==> src/rtl/ser_pkg.sv <==
// ser_pkg: shared types and helpers for the symbol serializer.
//   ser_state_t  : serializer FSM state (IDLE, SHIFT)
//   STATUS_CNT_W : width of the optional words_sent status counter
//   nsym()       : number of symbols a word of the given width splits into
package ser_pkg;

  typedef enum logic [0:0] {
    IDLE  = 1'b0,
    SHIFT = 1'b1
  } ser_state_t;

  localparam int STATUS_CNT_W = 16;

  // Symbols per word; callers guarantee sym_bits divides width.
  function automatic int nsym(input int width, input int sym_bits);
    return width / sym_bits;
  endfunction

endpackage

==> src/rtl/symbol_serializer.sv <==
// symbol_serializer: parallel-to-serial converter for the modulator front end.
// A WIDTH-bit word taken over a valid/ready handshake is emitted as
// WIDTH/SYM_BITS symbols, one symbol consumed per sym_tick high cycle.
// A one-word holding buffer lets consecutive words stream with no gap.
//
// Ports:
//   clk        : system clock, rising edge
//   rst_n      : asynchronous active-low reset
//   in_data    : parallel word, sampled only on the accept edge
//   in_valid   : in_data valid
//   in_ready   : holding buffer free (driven from registers only)
//   sym_tick   : advance strobe, one symbol per high cycle
//   sym_out    : current symbol (zero when no word is shifting)
//   sym_valid  : sym_out carries word data
//   word_done  : one-cycle pulse after the last symbol of a word is consumed
//   busy       : word shifting or holding buffer occupied
// Optional (macro SER_STATUS_EN):
//   cnt_clr    : synchronous clear of the status registers
//   words_sent : saturating count of completed words
//   underrun   : sticky, tick seen while starved after at least one word
module symbol_serializer
  import ser_pkg::*;
#(
  parameter int WIDTH     = 16,
  parameter int SYM_BITS  = 1,
  parameter int MSB_FIRST = 0
) (
  input  logic                    clk,
  input  logic                    rst_n,
  input  logic [WIDTH-1:0]        in_data,
  input  logic                    in_valid,
  output logic                    in_ready,
  input  logic                    sym_tick,
  output logic [SYM_BITS-1:0]     sym_out,
  output logic                    sym_valid,
  output logic                    word_done,
`ifdef SER_STATUS_EN
  input  logic                    cnt_clr,
  output logic [STATUS_CNT_W-1:0] words_sent,
  output logic                    underrun,
`endif
  output logic                    busy
);

  localparam int NSYM   = nsym(WIDTH, SYM_BITS);
  localparam int IDX_W  = (NSYM > 1) ? $clog2(NSYM) : 1;
  localparam int BASE_W = (WIDTH > 1) ? $clog2(WIDTH) : 1;
  localparam logic [IDX_W-1:0] IDX_LAST = IDX_W'(NSYM - 1);

  if ((WIDTH % SYM_BITS) != 0) begin : g_bad_sym_bits
    $error("symbol_serializer: SYM_BITS (%0d) must divide WIDTH (%0d)", SYM_BITS, WIDTH);
  end

  ser_state_t        state_r;
  logic [WIDTH-1:0]  sreg_r;
  logic [WIDTH-1:0]  hbuf_r;
  logic              hvalid_r;
  logic [IDX_W-1:0]  idx_r;
  logic              word_done_r;
  logic              done_s;
  int                sel_s;
  logic [BASE_W-1:0] base_s;

  assign in_ready  = !hvalid_r;
  assign sym_valid = (state_r == SHIFT);
  assign busy      = (state_r != IDLE) || hvalid_r;
  assign word_done = word_done_r;

  // Last-symbol consumption: shared by the FSM and the status counters.
  always_comb begin
    done_s = 1'b0;
    if ((state_r == SHIFT) && sym_tick && (idx_r == IDX_LAST)) begin
      done_s = 1'b1;
    end else begin
      done_s = 1'b0;
    end
  end

  // Symbol select: idx counts consumption order, mapped to a slice per MSB_FIRST.
  always_comb begin
    sel_s   = 0;
    base_s  = '0;
    sym_out = '0;
    if (state_r == SHIFT) begin
      if (MSB_FIRST != 0) begin
        sel_s = NSYM - 1 - int'(idx_r);
      end else begin
        sel_s = int'(idx_r);
      end
      base_s  = BASE_W'(sel_s * SYM_BITS);
      sym_out = sreg_r[base_s +: SYM_BITS];
    end else begin
      sym_out = '0;
    end
  end

  // Serializer FSM with holding buffer, shift register and symbol index.
  always_ff @(posedge clk or negedge rst_n) begin
    if (!rst_n) begin
      state_r     <= IDLE;
      sreg_r      <= '0;
      hbuf_r      <= '0;
      hvalid_r    <= 1'b0;
      idx_r       <= '0;
      word_done_r <= 1'b0;
    end else begin
      word_done_r <= 1'b0;
      // Accept and reload never coincide: accept needs hvalid low, reload needs it high.
      if (in_valid && !hvalid_r) begin
        hbuf_r   <= in_data;
        hvalid_r <= 1'b1;
      end
      case (state_r)
        IDLE: begin
          if (hvalid_r) begin
            sreg_r   <= hbuf_r;
            hvalid_r <= 1'b0;
            idx_r    <= '0;
            state_r  <= SHIFT;
          end
        end
        SHIFT: begin
          if (done_s) begin
            word_done_r <= 1'b1;
            if (hvalid_r) begin
              // Gapless reload: next word's first symbol shows on the next cycle.
              sreg_r   <= hbuf_r;
              hvalid_r <= 1'b0;
              idx_r    <= '0;
            end else begin
              state_r <= IDLE;
            end
          end else if (sym_tick) begin
            idx_r <= idx_r + 1'b1;
          end
        end
        default: begin
          state_r <= IDLE;
        end
      endcase
    end
  end

`ifdef SER_STATUS_EN
  // Status registers: clear has priority over a same-cycle increment or set.
  always_ff @(posedge clk or negedge rst_n) begin
    if (!rst_n) begin
      words_sent <= '0;
      underrun   <= 1'b0;
    end else if (cnt_clr) begin
      words_sent <= '0;
      underrun   <= 1'b0;
    end else begin
      if (done_s && (words_sent != {STATUS_CNT_W{1'b1}})) begin
        words_sent <= words_sent + 1'b1;
      end
      if ((state_r == IDLE) && !hvalid_r && sym_tick && (words_sent != '0)) begin
        underrun <= 1'b1;
      end
    end
  end
`endif

endmodule

==> config.mk <==
export PLATFORM = ihp-sg13g2
export DESIGN_NAME = symbol_serializer
export DESIGN_NICKNAME = d
export VERILOG_FILES = /design/src/rtl/ser_pkg.sv /design/src/rtl/symbol_serializer.sv
export SDC_FILE = /design/constraint.sdc
export NUM_CORES = 1
export LEC_CHECK = 0
export BUFFER_PORTS_ARGS = -buffer_cell sg13g2_buf_1
export CAP_MARGIN = 20
export CORE_MARGIN = 25
export CORE_UTILIZATION = 40
export DETAILED_ROUTE_END_ITERATION = 6
export REMOVE_ABC_BUFFERS = 1
export SETUP_SLACK_MARGIN = 0.05
export SYNTH_ARGS = -nofsm -noshare
export SYNTH_HDL_FRONTEND = slang
export SYNTH_SLANG_ARGS = --single-unit
==> constraint.sdc <==
create_clock -name clk -period 1.3 [get_ports clk]
set_input_delay 0.195 -clock clk [delete_from_list [all_inputs] [get_ports clk]]
set_output_delay 0.195 -clock clk [all_outputs]
set_load 0.02 [all_outputs]
# --- Word-level counts from Yosys, hierarchy flattened ---
# Cells that the tools add are included.
totals:
  out_inout_bits: 5
  register_bits: 39
  inputBits: 20
classes:
  muxes: 18
  add_sub_neg: 1
  n_shift: 1
  reduce_logical: 5
  n_eq_ne: 3
  n_bitwise: 1
ops:
  columns: ["cell", "n"]
  rows:
  - ["two-way mux 16 bit", 2]
  - ["one-hot mux 16 bit (2 select lines)", 1]
  - ["indexed part select 16 x 5 -> 1 bit", 1]
  - ["two-way mux 4 bit", 3]
  - ["two-way mux 1 bit", 9]
  - ["one-hot mux 4 bit (2 select lines)", 1]
  - ["adder 4 x 1 -> 4 bit (second input constant)", 1]
  - ["== test 4 bit (second input constant)", 1]
  - ["one-hot mux 1 bit (2 select lines)", 2]
  - ["logical AND 1 bit", 3]
  - ["inequality test 3 x 2 -> 1 bit (second input constant)", 1]
  - ["inequality test 2 x 1 -> 1 bit (second input constant)", 1]
  - ["zero test 1 bit", 1]
  - ["logical OR 1 bit", 1]
  - ["NOT 1 bit", 1]

# --- Depth between registers and ports, before layout ---
depth:
  word_depth: 6
  depth_mapped: 7
  mapped_depth_nobuf: 4

# --- Least setup slack after synthesis ---
# OpenSTA, ideal clock, no wires.
synth_path:
  kind: "reg-to-reg"
  from: "register state_r (netlist: sym_valid)"
  to: "register sreg_r[10]"
  path_stages_with_launch: 7
  setup_slack_ps: 238
  path_buffers: 2
  required_ps: 1182
  setup_time_ps: 118
  arrival_ps: 944
  synth_period_minus_slack_ps: 1062
  path_cell_list: "dfrbpq_1 nand4_1 nor2_2 o21ai_1 buf_4 buf_16 mux2_1"
synth_via:
  elab_chain_len: 4
  word_cells_on_any_way: 6
  cone_classes: "eq/ne: 1; mux: 2; bitwise: 1; reduce/logical: 2"
synth_rtl:
  columns: ["element", "line", "source"]
  rows:
  - ["start, declared", "symbol_serializer.sv:54", "ser_state_t state_r;"]
  - ["start signal, assigned", "symbol_serializer.sv:100", "state_r <= IDLE;"]
  - ["start signal, assigned", "symbol_serializer.sv:119", "state_r <= SHIFT;"]
  - ["start signal, assigned", "symbol_serializer.sv:131", "state_r <= IDLE;"]
  - ["logical AND 1 bit (2 in series)", "symbol_serializer.sv:72", "if ((state_r == SHIFT) && sym_tick && (idx_r == IDX_LAST)) begin"]
  - ["two-way mux 1 bit", "symbol_serializer.sv:72", null]
  - ["inequality test 2 x 1 -> 1 bit (no line)", null, null]
  - ["end signal, assigned", "symbol_serializer.sv:116", "sreg_r <= hbuf_r;"]
  - ["end signal, assigned", "symbol_serializer.sv:127", "sreg_r <= hbuf_r;"]
  - ["end, declared", "symbol_serializer.sv:55", "logic [WIDTH-1:0] sreg_r;"]
# Parallel ways exist; a longest one is shown, timed or not.
# A chain may end at the register's enable or synchronous reset.

# --- Worst setup path after layout ---
layout_path:
  from: "register idx_r[2]"
  to: "output port sym_out"
layout_via:
  elab_chain_len: 2
layout_rtl:
  columns: ["element", "line", "source"]
  rows:
  - ["start, declared", "symbol_serializer.sv:58", "logic [IDX_W-1:0] idx_r;"]
  - ["start signal, assigned", "symbol_serializer.sv:134", "idx_r <= idx_r + 1'b1;"]
  - ["indexed part select 16 x 5 -> 1 bit", "symbol_serializer.sv:91", "sym_out = sreg_r[base_s +: SYM_BITS];"]
  - ["two-way mux 1 bit", "symbol_serializer.sv:84", "if (state_r == SHIFT) begin"]
  - ["end, declared", "symbol_serializer.sv:34", "output logic [SYM_BITS-1:0] sym_out,"]
# No other way between the ends.

==> flow_summary.json <==
{
  "critPathKind": "reg -> out",
  "clk_latency_ns": 0.22,
  "final_util": 0.479,
  "drive_gt1_frac": 0.111,
  "nets": 192,
  "r2r-end": "sreg_r[8]",
  "rsz0062_at_grt": "true",
  "dp_hpwl_um": 3810,
  "rows": 22,
  "io_pins": 25,
  "critPathLaunch": "idx_r[2]",
  "cts_hold_buf": 0,
  "detail-route-antenna-nets": 0,
  "p_total_mw": 3.82,
  "clk_pin_slew_ns": 0.04,
  "max-cap-violations": 0,
  "wl_metal3_um": 2140,
  "synth_seq_cells": 39,
  "htreeDepth": 3,
  "n_tap_cell": 0,
  "cts_buffer_depth": 2,
  "endpoint_kind": "primary output",
  "grt_pass1_wl_um": 7760,
  "synthCells": 126,
  "die_w_um": 138,
  "synthToLayoutAreaGrowth_pct": 12.0,
  "synth_seq_area_share": 0.612,
  "wl_metal4_um": 89,
  "crit_fanout": 7,
  "num_vias": 1074,
  "core_um2": 7300,
  "required_ns": 1.11,
  "wirelength_metal2_um": 2580,
  "post_drt_wl_per_cell_um": 28.1,
  "start_util": 0.428,
  "synth_area_um2": 3120,
  "drv_fanout": 0,
  "cts-buffers-inserted": 9,
  "setup_viol": 0,
  "grt_max_degree": 9,
  "outcome": "finished, final reports clean",
  "setup_ws_ns": 0.0293,
  "finalCriticalPeriod_ns": 1.27,
  "r2r-start": "idx_r[2]",
  "diodes": 0,
  "netlist.top_cell.by_area": "dfrbpq_1",
  "tritoncts": "built",
  "cts_sinks": 39,
  "fillers": 415,
  "via_per_inst": 6.28,
  "synth_cell_types": 26,
  "place_ws_ns": 0.129,
  "worst_r2r_path_depth": 7,
  "finalSetupTns_ns": 0,
  "endpoint": "sym_out",
  "period_share": 0.977,
  "antenna_found_initial": 0,
  "avgSynthCellArea_um2": 24.8,
  "yosys-top-cells-area": "dfrbpq_1 (61%), mux2_1 (20%), mux4_1 (2.4%)",
  "regToRegSetupSlack_ns": 0.14,
  "yosysTopAreaCellShare": 0.612,
  "hold_class": "in -> reg",
  "p_leak_nw": 258,
  "grt_pass1_vias": 1156,
  "worstPathArrival_ns": 1.08,
  "numPortBuffers": 24,
  "yosysWarningCount": 1,
  "first_pass_iters": 4,
  "drt-total-wl_um": 4810,
  "dieArea_um2": 19100,
  "fp.dieH_um": 138,
  "post-route-drc-count": 0,
  "final_max_slew_viol_count": 0,
  "drt_iter0_drc": 58,
  "powerDensity_nw_per_um2": 1090,
  "grt.total_usage": 0.0368,
  "critPathLaunchType": "flop",
  "hold_viol_final": 0,
  "cts-root-buf": "buf_4",
  "gp_congestion": 0.489,
  "grt-ovfl-total": 0,
  "slew_headroom": 0.864,
  "holdWs_ns": 0.162,
  "min_path_cells": 2,
  "timing.fmax_ghz": 0.787,
  "vdd_drop_max_mv": 6.67,
  "fin_worst_skew_ns": 0.00224,
  "tightest_slew_ns": 0.340
}
cells by family (layout without fill, tap and decap cells):
| logic type | count (synthesis) | count (layout) | share of synthesized area |
|---|---|---|---|
| AND/OR/NAND/NOR | 31 | 31 | 0.0929 |
| multiplexers | 36 | 36 | 0.222 |
| buffers and inverters | 10 | 55 | 0.0424 |
| AO/OA/AOI/OAI | 10 | 10 | 0.0313 |
| flip-flops | 39 | 39 | 0.612 |
worst min path at each step:
stage / startpoint / to / slack, ns
finish: in_data[15] / hbuf_r[15] / 0.16
global route: in_data[1] / hbuf_r[1] / 0.14
CTS: in_data[13] / hbuf_r[13] / 0.15
detailed placement: hbuf_r[13] / sreg_r[13] / 0.30
global placement: hbuf_r[5] / sreg_r[5] / 0.30
floorplan: rst_n / hbuf_r[0] / 0.29
critical path, cell delays in order, from the launching register on:
cell      delay, ns
dfrbpq_2       0.19
buf_8          0.08
mux4_1         0.19
nor2_1         0.03
or4_1          0.16
a21oi_1        0.08
buf_2          0.12
stage by stage:
stage	cells	cell area, um^2
2_1_floorplan	119	3010
3_3_place_gp	159	3340
3_5_place_dp	159	3340
4_1_cts	171	3490
5_1_grt	171	3500
6_report	171	3500
per-layer routing:
metal   vias up  GRT usage  part of all wire
Metal1      572          -                 -
Metal2      480     0.0919              0.54
Metal3       22     0.0590              0.44
Metal4        0          0             0.019
Metal5        -          0                 0
area by class of cell:
type	instances	area, um^2	area share
clock buffer	9	131	0.0373
clock inverter	1	5.44	0.00156
inverter	3	16.3	0.00467
multi-input combinational	77	1080	0.309
sequential	39	1910	0.547
timing repair buffer	42	352	0.101
power breakdown:
part	internal, mW	switching (mW)
registers	2.34	0.207
logic	0.506	0.265
clock network	0.255	0.248
total	3.10	0.720
registers in the layout (all words and copies together) (netlist names):
register / cells
sym_valid: 1
idx_r: 4
sreg_r: 16
hbuf_r: 16
hvalid_r: 1
word_done: 1
Yosys cell counts:
library cell / count
nor2_1: 3
nor2b_1: 1
buf_16: 1
nor2_2: 1
or4_1: 1
inv_1: 3
a22oi_1: 1
buf_1: 2
nor3_1: 1
nand2_1: 5
buf_4: 1
and4_1: 1
o21ai_1: 5
nand4_1: 4
dfrbpq_1: 39
nand2b_1: 6
mux2_1: 34
a21oi_1: 3
buf_2: 2
or2_1: 1
mux4_1: 2
or3_1: 1
buf_8: 1
nand3_1: 2
a221oi_1: 1
and2_1: 4
cell usage in the layout, fill, tap and decap left out, drive strengths merged:
| cell | synthesis | routed |
|---|---|---|
| a21oi | 3 | 3 |
| a221oi | 1 | 1 |
| a22oi | 1 | 1 |
| and2 | 4 | 4 |
| and4 | 1 | 1 |
| buf | 7 | 51 |
| dfrbpq | 39 | 39 |
| inv | 3 | 4 |
| mux2 | 34 | 34 |
| mux4 | 2 | 2 |
| nand2 | 5 | 5 |
| nand2b | 6 | 6 |
| nand3 | 2 | 2 |
| nand4 | 4 | 4 |
| nor2 | 4 | 4 |
| nor2b | 1 | 1 |
| nor3 | 1 | 1 |
| o21ai | 5 | 5 |
| or2 | 1 | 1 |
| or3 | 1 | 1 |
| or4 | 1 | 1 |
timing repair:
| action | 4_1_cts | 5_1_grt |
|---|---|---|
| gates resized for setup | 2 | 3 |
| endpoints found under the setup margin | 1 | 8 |
| setup buffers | 2 | 0 |
| pin swaps | 0 | 0 |
(Power assumes the default switching activity.)
